--- config.mk ---
export PLATFORM = ihp-sg13g2
export DESIGN_NAME = button_conditioner
export DESIGN_NICKNAME = d
export VERILOG_FILES = /design/src/rtl/button_conditioner.sv
export SDC_FILE = /design/constraint.sdc
export NUM_CORES = 1
export LEC_CHECK = 0
export ABC_AREA = 1
export BUFFER_PORTS_ARGS = -buffer_cell sg13g2_buf_2
export CAP_MARGIN = 20
export CORE_UTILIZATION = 24
export CTS_BUF_LIST = sg13g2_buf_8
export CTS_CLUSTER_SIZE = 8
export DETAILED_ROUTE_END_ITERATION = 10
export GPL_ROUTABILITY_DRIVEN = 0
export PLACE_DENSITY = 0.43
export REMOVE_ABC_BUFFERS = 1
export SYNTH_ARGS = -nofsm -noshare
export SYNTH_HDL_FRONTEND = slang
export SYNTH_SLANG_ARGS = --single-unit
--- constraint.sdc ---
create_clock -name clk -period 3.3 [get_ports clk]
set_input_delay 0.33 -clock clk [delete_from_list [all_inputs] [get_ports clk]]
set_output_delay 0.33 -clock clk [all_outputs]
set_load 0.01 [all_outputs]
--- src/rtl/button_conditioner.sv ---
// Push-button conditioner: 2-flop synchronizer, debounce FSM, long-press flag and optional auto-repeat.
// Optional auto-repeat strobe is built only when BUTTON_AUTO_REPEAT_EN is defined; otherwise repeat_pulse is tied low.
module button_conditioner #(
  parameter int STABLE_CNT = 4,
  parameter int LONG_CNT   = 100,
  parameter int REPEAT_CNT = 25,
  parameter int CNT_W      = 8
) (
  input  logic clk,
  input  logic rst_n,
  input  logic pb_in,
  output logic pb_debounced,
  output logic long_press,
  output logic repeat_pulse
);

  typedef enum logic [2:0] {
    IDLE         = 3'd0,
    PRESS_WAIT   = 3'd1,
    PRESSED      = 3'd2,
    LONG         = 3'd3,
    RELEASE_WAIT = 3'd4
  } state_t;

  localparam logic [CNT_W-1:0] ONE         = CNT_W'(1);
  localparam logic [CNT_W-1:0] STABLE_LAST = CNT_W'(STABLE_CNT - 1);
  localparam logic [CNT_W-1:0] LONG_LAST   = CNT_W'(LONG_CNT - 1);

  if (STABLE_CNT < 2 || STABLE_CNT > 255 || LONG_CNT <= STABLE_CNT ||
      LONG_CNT > (2**CNT_W) - 1 || REPEAT_CNT < 2 || REPEAT_CNT > (2**CNT_W) - 1) begin : g_bad_cfg
    $error("button_conditioner: illegal parameter combination");
  end

  function automatic logic [CNT_W-1:0] sat_inc(input logic [CNT_W-1:0] x);
    return (x == {CNT_W{1'b1}}) ? x : x + ONE;
  endfunction

  state_t           state_q, state_d;
  logic             sync1_q, sync2_q;
  logic [CNT_W-1:0] cnt_q, cnt_d;
  logic [CNT_W-1:0] hold_q, hold_d;
  logic             long_q, long_d;
  logic             pb_debounced_q, pb_debounced_d;

  always_ff @(posedge clk or negedge rst_n) begin
    if (!rst_n) begin
      sync1_q        <= 1'b0;
      sync2_q        <= 1'b0;
      state_q        <= IDLE;
      cnt_q          <= '0;
      hold_q         <= '0;
      long_q         <= 1'b0;
      pb_debounced_q <= 1'b0;
    end else begin
      sync1_q        <= pb_in;
      sync2_q        <= sync1_q;
      state_q        <= state_d;
      cnt_q          <= cnt_d;
      hold_q         <= hold_d;
      long_q         <= long_d;
      pb_debounced_q <= pb_debounced_d;
    end
  end

  // hold_cnt keeps counting through a short release so a glitch does not delay the long-press mark.
  always_comb begin
    state_d = state_q;
    cnt_d   = cnt_q;
    hold_d  = hold_q;
    long_d  = long_q;
    unique case (state_q)
      IDLE: begin
        cnt_d  = '0;
        hold_d = '0;
        if (sync2_q) begin
          state_d = PRESS_WAIT;
          cnt_d   = ONE;
        end
      end
      PRESS_WAIT: begin
        if (!sync2_q) begin
          state_d = IDLE;
          cnt_d   = '0;
        end else if (cnt_q >= STABLE_LAST) begin
          state_d = PRESSED;
          cnt_d   = '0;
          hold_d  = '0;
        end else begin
          cnt_d = sat_inc(cnt_q);
        end
      end
      PRESSED: begin
        if (!sync2_q) begin
          state_d = RELEASE_WAIT;
          cnt_d   = ONE;
          hold_d  = sat_inc(hold_q);
        end else if (hold_q >= LONG_LAST) begin
          state_d = LONG;
          long_d  = 1'b1;
        end else begin
          hold_d = sat_inc(hold_q);
        end
      end
      LONG: begin
        if (!sync2_q) begin
          state_d = RELEASE_WAIT;
          cnt_d   = ONE;
        end
      end
      RELEASE_WAIT: begin
        if (!long_q) hold_d = sat_inc(hold_q);
        if (sync2_q) begin
          state_d = long_q ? LONG : PRESSED;
          cnt_d   = '0;
        end else if (cnt_q >= STABLE_LAST) begin
          state_d = IDLE;
          cnt_d   = '0;
          hold_d  = '0;
          long_d  = 1'b0;
        end else begin
          cnt_d = sat_inc(cnt_q);
        end
      end
      default: begin
        state_d = IDLE;
        cnt_d   = '0;
        hold_d  = '0;
        long_d  = 1'b0;
      end
    endcase
  end

  always_comb begin
    pb_debounced_d = (state_d == PRESSED) || (state_d == LONG) || (state_d == RELEASE_WAIT);
  end

  assign pb_debounced = pb_debounced_q;
  assign long_press   = long_q;

`ifdef BUTTON_AUTO_REPEAT_EN
  localparam logic [CNT_W-1:0] REPEAT_LAST = CNT_W'(REPEAT_CNT - 1);

  logic [CNT_W-1:0] rep_q, rep_d;
  logic             repeat_pulse_q, repeat_pulse_d;

  always_ff @(posedge clk or negedge rst_n) begin
    if (!rst_n) begin
      rep_q          <= '0;
      repeat_pulse_q <= 1'b0;
    end else begin
      rep_q          <= rep_d;
      repeat_pulse_q <= repeat_pulse_d;
    end
  end

  // Any entry into LONG (including a return from RELEASE_WAIT) restarts the repeat period.
  always_comb begin
    rep_d          = '0;
    repeat_pulse_d = 1'b0;
    if (state_d == LONG) begin
      if (state_q != LONG) begin
        repeat_pulse_d = 1'b1;
      end else if (rep_q >= REPEAT_LAST) begin
        repeat_pulse_d = 1'b1;
      end else begin
        rep_d = sat_inc(rep_q);
      end
    end
  end

  assign repeat_pulse = repeat_pulse_q;
`else
  assign repeat_pulse = 1'b0;
`endif

endmodule

--- ihp-sg13g2_excerpts/config.mk ---
# Some lines of ihp-sg13g2/config.mk
# A value set with ?= is a default, which the design's own settings replace.
export DONT_USE_CELLS += \
sg13g2_lgcp_1 \
sg13g2_sighold \
sg13g2_slgcp_1 \
sg13g2_dfrbp_2
export CORE_MARGIN ?= 17.5
export PLACE_DENSITY ?= 0.65
export MIN_ROUTING_LAYER    ?= Metal2
export MAX_ROUTING_LAYER    ?= Metal5
--- ihp-sg13g2_excerpts/tech.lef ---
# Some lines of ihp-sg13g2/lef/sg13g2_tech.lef
LAYER Metal2
  TYPE ROUTING ;
  DIRECTION VERTICAL ;
  PITCH 0.48 ;
  WIDTH 0.20 ;
END Metal2
LAYER Metal3
  TYPE ROUTING ;
  DIRECTION HORIZONTAL ;
  PITCH 0.42 ;
  WIDTH 0.20 ;
END Metal3
LAYER Metal4
  TYPE ROUTING ;
  DIRECTION VERTICAL ;
  PITCH 0.48 ;
  WIDTH 0.20 ;
END Metal4
LAYER Metal5
  TYPE ROUTING ;
  DIRECTION HORIZONTAL ;
  PITCH 0.42 ;
  WIDTH 0.20 ;
END Metal5
# Some lines of ihp-sg13g2/lef/sg13g2_stdcell.lef
SITE CoreSite
  CLASS CORE ;
  SIZE 0.48 BY 3.78 ;
END CoreSite
--- ihp-sg13g2_excerpts/setRC.tcl ---
# Some lines of ihp-sg13g2/setRC.tcl
# kohm/um and pF/um, for estimates until the routed wires are extracted.
set_layer_rc -layer Metal2 -resistance 2.53519E-03 -capacitance 1.69121E-04
set_layer_rc -layer Metal3 -resistance 1.54329E-03 -capacitance 1.82832E-04
set_layer_rc -layer Metal4 -resistance 6.31424E-04 -capacitance 1.66454E-04
set_layer_rc -layer Metal5 -resistance 6.84051E-04 -capacitance 8.57431E-05
set_wire_rc -signal -resistance 2.07259E-03 -capacitance 1.73072E-04
set_wire_rc -clock -resistance 2.48603E-03 -capacitance 1.44812E-04
--- ihp-sg13g2_excerpts/cells.lib ---
/* An excerpt, not the whole library; the values are those that the flow read. It holds, for a
   selection of cell families, the type with the most total area after synthesis of run 1. Some
   cells of the worst setup path after synthesis of run 1 are included. Some of that path's arcs
   have their delay table, in full. Of an arc's conditions, only those that set its delay on the
   path are kept. Further tables are examples, with their first few index points only. Other cells,
   attributes and tables are omitted. */
/* ihp-sg13g2/lib/sg13g2_stdcell_typ_1p20V_25C.lib */
library (sg13g2_stdcell_typ_1p20V_25C) {
  delay_model : table_lookup;
  capacitive_load_unit (1,pf);
  leakage_power_unit : "1pW";
  time_unit : "1ns";
  voltage_unit : "1V";
  input_threshold_pct_fall : 50;
  input_threshold_pct_rise : 50;
  nom_temperature : 25;
  nom_voltage : 1.2;
  output_threshold_pct_fall : 50;
  output_threshold_pct_rise : 50;
  slew_lower_threshold_pct_fall : 20;
  slew_lower_threshold_pct_rise : 20;
  slew_upper_threshold_pct_fall : 80;
  slew_upper_threshold_pct_rise : 80;
  operating_conditions (sg13g2_stdcell_typ_1p20V_25C) {
    process : 1;
    temperature : 25;
    voltage : 1.2;
  }
  power_lut_template (POWER_7x7ds1) {
    variable_1 : input_transition_time;
    variable_2 : total_output_net_capacitance;
  }
  lu_table_template (TIMING_DELAY_7x7ds1) {
    variable_1 : input_net_transition;
    variable_2 : total_output_net_capacitance;
  }
  power_lut_template (passive_POWER_7x1ds1) {
    variable_1 : input_transition_time;
  }
  cell (sg13g2_a21oi_1) {
    area : 9.072;
    pin (Y) {
      direction : "output";
      function : "!((A1*A2)+B1)";
      timing () {
        related_pin : "A2";
        timing_sense : negative_unate;
        timing_type : combinational;
        cell_rise (TIMING_DELAY_7x7ds1) {
          index_1 ("0.0186, 0.0966, 0.174, 0.3294, 0.6408, 1.263, 2.5074");
          index_2 ("0.001, 0.0234, 0.039, 0.0648, 0.108, 0.18, 0.3");
          values ( \
            "0.0549455, 0.186451, 0.276798, 0.42621, 0.675843, 1.09195, 1.7847", \
            "0.0831245, 0.219637, 0.310125, 0.459486, 0.709508, 1.12567, 1.81979", \
            "0.100136, 0.247476, 0.338835, 0.488364, 0.738427, 1.15533, 1.84734", \
            "0.12236, 0.296557, 0.393826, 0.546295, 0.796906, 1.21322, 1.90683", \
            "0.149599, 0.375366, 0.487611, 0.654506, 0.914106, 1.33362, 2.02739", \
            "0.180584, 0.486707, 0.627909, 0.826543, 1.11728, 1.56075, 2.26428", \
            "0.221985, 0.635455, 0.826465, 1.08257, 1.43728, 1.94731, 2.70578" \
          );
        }
      }
    }
    pin (A1) {
      direction : "input";
      capacitance : 0.00301392;
    }
    pin (A2) {
      direction : "input";
      capacitance : 0.00304949;
    }
    pin (B1) {
      direction : "input";
      capacitance : 0.00287829;
    }
  }
  cell (sg13g2_dfrbpq_1) {
    area : 48.9888;
    cell_leakage_power : 510.516;
    pin (Q) {
      direction : "output";
      function : "IQ";
    }
    pin (CLK) {
      direction : "input";
      capacitance : 0.00276968;
      internal_power () {
        rise_power (passive_POWER_7x1ds1) {
          index_1 ("0.0186, 0.0966");
          values ( \
            "0.0110468, 0.0106605" \
          );
        }
      }
    }
    pin (D) {
      direction : "input";
      capacitance : 0.00141962;
    }
    pin (RESET_B) {
      direction : "input";
      capacitance : 0.00508666;
    }
    ff (IQ,IQN) {
      clear : "RESET_B'";
      clocked_on : "CLK";
      next_state : "D";
    }
  }
  cell (sg13g2_nand2_1) {
    area : 7.2576;
    cell_leakage_power : 81.2456;
    pin (Y) {
      direction : "output";
      function : "!(A*B)";
      timing () {
        related_pin : "B";
        timing_sense : negative_unate;
        timing_type : combinational;
        cell_fall (TIMING_DELAY_7x7ds1) {
          index_1 ("0.0186, 0.0966, 0.174, 0.3294, 0.6408, 1.263, 2.5074");
          index_2 ("0.001, 0.0234, 0.039, 0.0648, 0.108, 0.18, 0.3");
          values ( \
            "0.0350609, 0.128175, 0.191859, 0.297118, 0.473446, 0.766725, 1.25585", \
            "0.0596944, 0.16506, 0.229528, 0.335047, 0.5114, 0.805367, 1.2942", \
            "0.0739712, 0.196359, 0.264002, 0.370969, 0.547623, 0.84148, 1.33094", \
            "0.0923331, 0.247586, 0.323694, 0.43819, 0.618674, 0.913244, 1.40263", \
            "0.116725, 0.327295, 0.421046, 0.55329, 0.750662, 1.05624, 1.54838", \
            "0.151386, 0.445147, 0.56843, 0.735453, 0.970356, 1.31214, 1.83084", \
            "0.202186, 0.606791, 0.781096, 1.00635, 1.30755, 1.72415, 2.31785" \
          );
        }
      }
      internal_power () {
        related_pin : "B";
        rise_power (POWER_7x7ds1) {
          index_1 ("0.0186, 0.0966, 0.174");
          index_2 ("0.001, 0.0234");
          values ( \
            "0.00191815, 0.00206323", \
            "0.00176814, 0.00192937", \
            "0.00188254, 0.00186873" \
          );
        }
      }
    }
    pin (A) {
      direction : "input";
      capacitance : 0.00288593;
    }
    pin (B) {
      direction : "input";
      capacitance : 0.00297812;
    }
  }
  cell (sg13g2_o21ai_1) {
    area : 9.072;
    cell_leakage_power : 126.64;
    pin (Y) {
      direction : "output";
      function : "!((A1+A2)*B1)";
      timing () {
        related_pin : "B1";
        timing_sense : negative_unate;
        timing_type : combinational;
        when : "(!A1 * A2)";
        cell_rise (TIMING_DELAY_7x7ds1) {
          index_1 ("0.0186, 0.0966, 0.174, 0.3294, 0.6408, 1.263, 2.5074");
          index_2 ("0.001, 0.0234, 0.039, 0.0648, 0.108, 0.18, 0.3");
          values ( \
            "0.0262113, 0.103863, 0.156151, 0.242507, 0.386914, 0.627693, 1.0289", \
            "0.049992, 0.147256, 0.200681, 0.287231, 0.43188, 0.672791, 1.0747", \
            "0.0625123, 0.18345, 0.241251, 0.329751, 0.474512, 0.715363, 1.11694", \
            "0.0802571, 0.241576, 0.311932, 0.411152, 0.56194, 0.803997, 1.20556", \
            "0.103777, 0.328262, 0.421662, 0.547293, 0.722422, 0.979961, 1.38616", \
            "0.13537, 0.446501, 0.576663, 0.744918, 0.972709, 1.28196, 1.72688", \
            "0.176977, 0.604649, 0.788552, 1.02673, 1.33513, 1.7471, 2.29607" \
          );
        }
      }
    }
    pin (A1) {
      direction : "input";
      capacitance : 0.00337155;
    }
    pin (A2) {
      direction : "input";
      capacitance : 0.0033406;
    }
    pin (B1) {
      direction : "input";
      capacitance : 0.00320963;
    }
  }
}
Cells and area after synthesis of run 1, for the excerpt's cell types
- instances and area (cell ; count ; total area (um^2)):
    dfrbpq_1 ; 17 ; 832.8
    nand2_1 ; 51 ; 370.1
    o21ai_1 ; 13 ; 117.9
    a21oi_1 ; 12 ; 108.9
    other types (15) ; 55 ; 428.2
    all cells ; 148 ; 1857.9

Cell delays on the worst setup path before layout of run 1
Ideal clock, no wire load.
- path type: register to register
- clock arrival at the launching flip-flop: 0.0000 ns
- arcs (cell ; arc ; transitions ; input slew (ns) ; load (pF) ; cell delay (ns)):
    dfrbpq_1 ; CLK to Q ; rise to rise ; 0.0000 ; 0.0185 ; 0.1981
    nand3_1 ; A to Y ; rise to fall ; 0.0842 ; 0.0171 ; 0.1702
    nor3_2 ; C to Y ; fall to rise ; 0.1662 ; 0.0177 ; 0.1654
    nand3_1 ; A to Y ; rise to fall ; 0.1620 ; 0.0176 ; 0.2045
    a21oi_1 ; A2 to Y ; fall to rise ; 0.1812 ; 0.0031 ; 0.1151
    nand2_1 ; B to Y ; rise to fall ; 0.0692 ; 0.0031 ; 0.0606
    o21ai_1 ; B1 to Y ; fall to rise ; 0.0364 ; 0.0014 ; 0.0331
- data arrival time: 0.9471 ns
- data required time: 3.1732 ns
- slack: 2.2261 ns

==> results of run 1 <==
-- metal layers --
layer   track usage (%)  part of all wire (%)  vias up
Metal5                0                     0        -
Metal4                0                  0.81        0
Metal3             4.81                    45        7
Metal1                -                     -      511
Metal2             7.79                    54      437
-- final timing paths --
kind	endpoint	slack [ps]	cells past startpoint
worst max-delay path	hold_q[1]	1980	8
worst min-delay path	sync2_q	190	0
worst max register to register	hold_q[1]	1980	8
worst min register to register	sync2_q	190	0
max in group asynchronous	long_press	2640	2
min in group asynchronous	hold_q[5]	360	1
-- placed cells by master (no fill, tap or decap) --
| cell | count |
|---|---|
| nand3b_1 | 1 |
| buf_1 | 3 |
| nor2b_1 | 1 |
| buf_2 | 4 |
| nand2b_1 | 3 |
| inv_4 | 1 |
| nand2_2 | 1 |
| buf_8 | 5 |
| nand2_1 | 51 |
| o21ai_1 | 13 |
| inv_1 | 21 |
| and3_2 | 1 |
| a221oi_1 | 1 |
| nand3_1 | 10 |
| tielo | 1 |
| inv_2 | 1 |
| nor2_1 | 13 |
| nor3_1 | 1 |
| nor3_2 | 1 |
| a21oi_1 | 12 |
| dfrbpq_1 | 17 |
-- worst max-delay path, cell delays in order, from the launching register on --
cell	delay, ps
dfrbpq_1	230
nand3_1	220
nor3_2	210
nand3_1	280
nand2_1	80
nand2_1	60
nand2_1	40
nand2_1	50
nand2_1	30
-- cell families (layout without fill, tap and decap cells) --
family | count (synthesis) | in the layout | synth area share (%)
AO/OA/AOI/OAI | 26 | 26 | 13.0
AND/OR/NAND/NOR | 83 | 83 | 35.2
buffers and inverters | 21 | 35 | 6.64
flip-flops | 17 | 17 | 44.8
other | 1 | 1 | 0.391
-- registers in the layout, indices dropped and copies added, names as in the netlist --
register / cells
pb_debounced: 1
state_q: 3
hold_q: 8
sync1_q: 1
long_press: 1
cnt_q: 2
sync2_q: 1
-- through the flow --
stage               cells  utilization (%)  power, uW  cell area (sq um)
finish                162             28.1        580               2040
global route          162             28.1        607               2040
CTS                   162             28.1        584               2040
detailed placement    154             26.3        407               1910
global placement      154             26.3        408               1910
floorplan             147                -        379               1850
-- power by group --
part           switching (uW)  internal, uW
sequential               11.1           310
combinational            57.5          26.0
clock                    60.9           114
-- area by class of cell --
class / instances / area (sq um)
fillers: 511 / 5220
multi-input cells: 109 / 894
flip-flops and latches: 17 / 833
clock buffers: 5 / 118
inverters: 20 / 116
repair buffers: 7 / 58.1
clock inverters: 3 / 16.3
tie cells: 1 / 7.26
==> reports/metrics.yaml, run 1 <==
grt:
  grt_max_degree: 9
  grt-ovfl-total: 0
  grt.total_usage_pct: 3.06
  grt_pass1_wl_mm: 5.25
  antenna_found_initial: 0
  grt_pass1_vias: 905
sta:
  slew_headroom_pct: 90.0
  holdWs_ps: 192
  min_period_over_period_pct: 40.0
  min_period_ps: 1320
  hold_violations: 0
  worst_slack_ps: 1980
  tightest_slew_ps: 251
  tns_ps: 0
  drv_slew: 0
  finClkSkew_ps: 1.41
  drv_fanout: 0
  rsz0062_at_grt: "no"
  max_freq_mhz: 758
  finalSetupViolCount: 0
worst_setup_path:
  startpoint_type: "flip-flop"
  startpoint: "hold_q[0]"
  cp.required_ps: 3320
  worstPathArrival_ps: 1340
  worstPathMaxFanout: 6
  timing.rr.start: "hold_q[0]"
  cp-end-kind: "flip-flop"
  path_class: "flip-flop to flip-flop"
placement:
  place_ws_ps: 2010
  dp_hpwl_mm: 2.35
  portBuffers: 4
clock_network:
  cts_buffer_depth: 2
  htreeDepth: 2
  cts_setup_buffers: 0
  root_buffer: "buf_8"
  numCtsBuffers: 5
  clk_pin_slew_worst_paths_ps: 30
  ctsHoldBuffers: 0
  cts_resized: 0
  cts_tree: "built"
  clock_latency_ps: 140
  clock_sinks: 17
synth:
  syn-cell-area_sq_um: 1860
  yosys_warnings: 1
  synth.top_cell.area_share_pct: 44.8
  yosysMostFrequentCell: "nand2_1"
  avgSynthCellArea_sq_um: 12.6
  synth-seq-cells: 17
  synthCells: 148
  synth.area.top_cells: "dfrbpq_1 45%, nand2_1 20%, o21ai_1 6.3%, a21oi_1 5.9%, inv_1 5.3%"
  ys_types: 19
  yosys-top-cells-count: "51 x nand2_1, 18 x inv_1, 17 x dfrbpq_1"
  synth_top_cell_by_area: "dfrbpq_1"
  ys.flop_type: "dfrbpq_1"
  seq_area_frac_synth_pct: 44.8
routing:
  drt_iter0_markers: 33
  wl_metal4_microns: 25
  wl_per_cell_microns: 19.0
  wl_metal3_mm: 1.40
  drt-total-wl_mm: 3.08
  via_per_inst: 5.90
  ant_nets: 0
  wl_metal2_mm: 1.66
  first_pass_iters: 3
  drc: 0
  num_vias: 955
run:
  cap_violations: 0
floorplan:
  die_x_microns: 123
  placementRows: 22
  tapCellCount: 0
  start_util_pct: 25.6
  die_area_sq_um: 15100
  die_y_microns: 123
  fp.coreArea_sq_um: 7260
  pin_count: 6
min_path:
  hold_path_class: "flip-flop to flip-flop"
  hold_start: "sync1_q"
finish:
  antenna_cells: 0
  finalNetCount: 164
  area_delta_synth_final_pct: 9.96
  drive_above_1_share_pct: 8.64
pwr:
  irDropWorstVdd_v: 0.00159
  p_leak_uw: 0.332
  p_per_area_nw_per_um2: 284
outcome:
  status: "finished clean"
Power figures use the tool's default switching activity.
==> run 2, diff against run 1 <==
--- a/config.mk
+++ b/config.mk
@@ -13,7 +13,7 @@
 export CTS_CLUSTER_SIZE = 8
 export DETAILED_ROUTE_END_ITERATION = 10
 export GPL_ROUTABILITY_DRIVEN = 0
-export PLACE_DENSITY = 0.43
+export PLACE_DENSITY = 0.44
 export REMOVE_ABC_BUFFERS = 1
 export SYNTH_ARGS = -nofsm -noshare
 export SYNTH_HDL_FRONTEND = slang
==> constraint.sdc (replaced) <==
create_clock -name clk -period 1.17 [get_ports clk]
set_input_delay 0.117 -clock clk [delete_from_list [all_inputs] [get_ports clk]]
set_output_delay 0.117 -clock clk [all_outputs]
set_load 0.01 [all_outputs]
==> reports/metrics.yaml, run 2 (synthesis gave the netlist of run 1 again) <==
outcome:
  status: "finished clean"
worst_setup_path:
  worstPathArrival_ps: 1090
  path_class: "flip-flop to flip-flop"
  r2r_setup_slack_ps: 110
  rr_worst_depth: 9
  worstPathMaxFanout: 6
  r2r_end: "hold_q[4]"
  timing.rr.start: "state_q[1]"
  cp.required_ps: 1190
  startpoint_type: "flip-flop"
  cp-end-kind: "flip-flop"
finish:
  final_util_pct: 29.8
  largest-register: "hold_q"
  layout_commonest_cell: "nand2_1"
  mostFrequentLayoutCells: "47 x nand2_1, 20 x inv_1, 16 x dfrbpq_1"
  area_delta_synth_final_pct: 16.6
  top_regs: "hold_q (8), state_q (3), cnt_q (2)"
  fillerInstances: 508
  largest_reg_flops: 8
  drive_above_1_share_pct: 14.4
  finalNetCount: 176
  antenna_cells: 0
clock_network:
  numCtsBuffers: 5
  root_buffer: "buf_8"
  clock_sinks: 17
  clk_pin_slew_worst_paths_ps: 20
  clock_latency_ps: 140
  cts_tree: "built"
  cts_buffer_depth: 2
  htreeDepth: 2
placement:
  portBuffers: 4
  place_ws_ps: 71.5
  dp_hpwl_mm: 2.49
pwr:
  swShare_pct: 22.2
  irDropWorstVdd_v: 0.00766
  p_leak_uw: 0.324
  combinationalPowerShare_pct: 15.9
  internal_power_uw: 1290
  p_sw_uw: 368
  pwr-share-seq_pct: 54.9
  clockPowerShare_pct: 29.2
  p_per_area_nw_per_um2: 765
routing:
  ant_nets: 0
  drt_iter0_markers: 22
  wl_per_cell_microns: 18.0
  first_pass_iters: 4
  via_per_inst: 5.66
  drc: 0
  num_vias: 984
  drt-total-wl_mm: 3.14
sta:
  drv_fanout: 0
  worst_slack_ps: 108
  min_period_over_period_pct: 90.8
  slew_headroom_pct: 90.3
  tightest_slew_ps: 243
  max_freq_mhz: 942
  drv_slew: 0
  tns_ps: 0
  finalSetupViolCount: 0
  finClkSkew_ps: 0.793
  hold_violations: 0
  min_period_ps: 1060
min_path:
  hold_start: "pb_in"
  whs_path_depth: 1
  min_to: "sync1_q"
  hold_path_class: "primary input to flip-flop"
run:
  cap_violations: 0
floorplan:
  die_y_microns: 123
  pin_count: 6
  die_x_microns: 123
  fp.coreArea_sq_um: 7260
  placementRows: 22
  start_util_pct: 25.6
  tapCellCount: 0
  die_area_sq_um: 15100
grt:
  grt_pass1_vias: 994
  antenna_found_initial: 0
  grt-ovfl-total: 0
  grt_max_degree: 9
  grt.total_usage_pct: 3.05
  grt_pass1_wl_mm: 5.31
## run 2: worst max path at each step
stage	cells after the start	startpoint	endpoint	slack [ps]
floorplan	6	hold_q[0]	hold_q[0]	100
global placement	10	state_q[2]	hold_q[2]	50
detailed placement	10	state_q[2]	hold_q[2]	70
CTS	10	state_q[2]	hold_q[1]	60
global route	9	state_q[1]	hold_q[4]	-20
finish	9	state_q[1]	hold_q[4]	110
## run 2: final cells by class
class	count	area, sq um	share of cell area (%)
multi-input cells	109	924	42.6
flip-flops and latches	17	835	38.5
tie cells	1	7.26	0.335
clock buffers	5	118	5.44
clock inverters	3	16.3	0.754
repair buffers	19	149	6.87
inverters	20	118	5.44
## run 2: per-layer routing
layer	wire length (microns)	up-vias	global-route usage, %
Metal2	1690	433	7.67
Metal3	1370	16	4.88
Metal5	0	-	0
Metal4	70	0	0
Metal1	-	535	-
## run 2: timing repair
action	in CTS	in global routing
setup endpoints to repair	0	7
gates resized for setup	0	10
setup buffers	0	4
hold buffers	0	0
## run 2: stage by stage
step / total power, uW / hold slack (ps) / area, sq um / instances
5_1_grt: 1740 / 61.3 / 2170 / 174
3_5_place_dp: 1160 / 186 / 1970 / 162
2_1_floorplan: 1070 / 149 / 1850 / 147
4_1_cts: 1650 / 62.1 / 2100 / 170
3_3_place_gp: 1160 / 187 / 1970 / 162
6_report: 1660 / 66.3 / 2170 / 174
## run 2: power groups by stage
stage,Clock (uW),Sequential (uW),Combinational (uW)
final,484,909,264
after global routing,517,915,307
after CTS,495,903,250
after detailed placement,0,910,248
after global placement,0,909,247
after floorplan,0,905,163
## run 2: critical path, cell delays in order (launching register included)
cell and delay, ps:
dfrbpq_1 220, nor2_1 90, nand2_1 90, a21oi_1 160
nand2_2 110, nand2_1 70, nand2_1 50, a21oi_1 70
nand2_1 50, nand2_1 30
==> run 3, diff against run 2 <==
--- a/config.mk
+++ b/config.mk
@@ -6,7 +6,7 @@
 export NUM_CORES = 1
 export LEC_CHECK = 0
 export ABC_AREA = 1
-export BUFFER_PORTS_ARGS = -buffer_cell sg13g2_buf_2
+export BUFFER_PORTS_ARGS = -buffer_cell sg13g2_buf_4
 export CAP_MARGIN = 20
 export CORE_UTILIZATION = 24
 export CTS_BUF_LIST = sg13g2_buf_8
==> reports/metrics.yaml, run 3 (synthesis gave the netlist of run 1 again) <==
routing:
  drt-total-wl_mm: 3.16
  drc: 0
  ant_nets: 0
  num_vias: 973
  wl_per_cell_microns: 18.4
  first_pass_iters: 4
  drt_iter0_markers: 46
  via_per_inst: 5.66
finish:
  multiInputGateArea_sq_um: 909
  mostFrequentLayoutCells: "49 x nand2_1, 20 x inv_1, 17 x dfrbpq_1"
  largest-register: "hold_q"
  largest_reg_flops: 8
  drive_above_1_share_pct: 11.6
  antenna_cells: 0
  final_util_pct: 29.8
  layout_commonest_cell: "nand2_1"
  area_delta_synth_final_pct: 16.4
  top_regs: "hold_q (8), state_q (3), cnt_q (2)"
  seqCellArea_sq_um: 833
  finalNetCount: 174
  fillerInstances: 510
worst_setup_path:
  timing.rr.start: "sync2_q"
  path_buf_inv: 4
  cp_slowest_cell: "dfrbpq_1"
  rr_worst_depth: 9
  cp-end-kind: "flip-flop"
  crit_chain: "inv_2 -> nor2_1 -> inv_1 -> o21ai_1 -> nand2_2 -> inv_4 -> buf_1 -> nand2_1 -> o21ai_1"
  cp_top_family: "buffers and inverters"
  worstPathMaxFanout: 7
  cpMostUsedCell: "o21ai_1"
  worstPathArrival_ps: 1100
  crit_end: "hold_q[7]"
  r2r_end: "hold_q[7]"
  crit_cells: 9
  cp.required_ps: 1180
  startpoint_type: "flip-flop"
  r2r_setup_slack_ps: 80
  startpoint: "sync2_q"
  max_stage_delay_ps: 230
  path_class: "flip-flop to flip-flop"
sta:
  min_period_ps: 1090
  slew_headroom_pct: 90.4
  holdWs_ps: 65.7
  tns_ps: 0
  drv_fanout: 0
  drv_slew: 0
  finClkSkew_ps: 1.51
  hold_violations: 0
  rsz0062_at_grt: "yes"
  tightest_slew_ps: 241
  finalSetupViolCount: 0
  min_period_over_period_pct: 92.9
  worst_slack_ps: 82.7
  max_freq_mhz: 920
clock_network:
  clock_latency_ps: 140
  clk_pin_slew_worst_paths_ps: 20
  root_buffer: "buf_8"
  cts_buffer_depth: 2
  numCtsBuffers: 5
  clock_sinks: 17
  htreeDepth: 2
  cts_tree: "built"
grt:
  grt_max_degree: 9
  grt-ovfl-total: 0
  grt.total_usage_pct: 2.99
  grt_pass1_wl_mm: 5.01
  antenna_found_initial: 0
  grt_pass1_vias: 934
placement:
  portBuffers: 4
  dp_hpwl_mm: 2.49
  place_ws_ps: 66.8
min_path:
  hold_start: "pb_in"
  hold_path_class: "primary input to flip-flop"
run:
  cap_violations: 0
pwr:
  combinationalPowerShare_pct: 16.2
  p_total_uw: 1660
  pwr-share-seq_pct: 54.6
  irDropWorstVdd_v: 0.0173
  clockPowerShare_pct: 29.2
  internal_power_uw: 1290
  p_per_area_nw_per_um2: 767
  swShare_pct: 22.1
  p_leak_uw: 0.323
  p_sw_uw: 366
floorplan:
  die_y_microns: 123
  fp.coreArea_sq_um: 7260
  start_util_pct: 25.6
  die_area_sq_um: 15100
  tapCellCount: 0
  pin_count: 6
  die_x_microns: 123
  placementRows: 22
outcome:
  status: "finished clean"
## run 3: area by class of cell
class / instances / area share (%)
clock inverters: 3 / 0.755
clock buffers: 5 / 5.45
repair buffers: 17 / 7.47
tie cells: 1 / 0.336
inverters: 20 / 5.45
flip-flops and latches: 17 / 38.5
multi-input cells: 109 / 42.0
## run 3: power groups by stage
stage / Sequential (uW) / Combinational, uW / Clock (uW)
6_report: 906 / 268 / 485
5_1_grt: 912 / 306 / 525
4_1_cts: 905 / 260 / 494
3_5_place_dp: 911 / 258 / 0
3_3_place_gp: 910 / 262 / 0
2_1_floorplan: 905 / 163 / 0
## run 3: how the worst min path moves through the flow
stage	slack, ps	cells after the start	to
after CTS	60	1	sync1_q
final	70	1	sync1_q
after global routing	60	1	sync1_q
after detailed placement	190	0	sync2_q
after floorplan	150	0	sync1_q
after global placement	180	0	sync2_q
## run 3: repair_timing
action / CTS / global route
gates resized for setup: 0 / 5
endpoints found under the setup margin: 0 / 8
hold buffers: 0 / 0
setup buffers: 0 / 2
## run 3: layer usage
metal	vias to the layer above	wire length (microns)	GRT usage, %
Metal1	536	-	-
Metal2	417	1740	7.95
Metal3	20	1340	4.44
Metal4	0	77	0
Metal5	-	0	0
## run 3: worst reg2reg max path, delay by kind of cell (launching register included)
| kind | cells | stage delay (ps) |
|---|---|---|
| and+or+nand+nor | 3 | 270 |
| AOI/OAI and AO/OA | 2 | 170 |
| buffers and inverters | 4 | 280 |
| DFF | 1 | 230 |
## run 3: per-stage QoR
step / instances / area [sq um]
6_report: 172 / 2160
3_3_place_gp: 162 / 2000
3_5_place_dp: 162 / 2000
4_1_cts: 170 / 2130
2_1_floorplan: 147 / 1850
5_1_grt: 172 / 2160
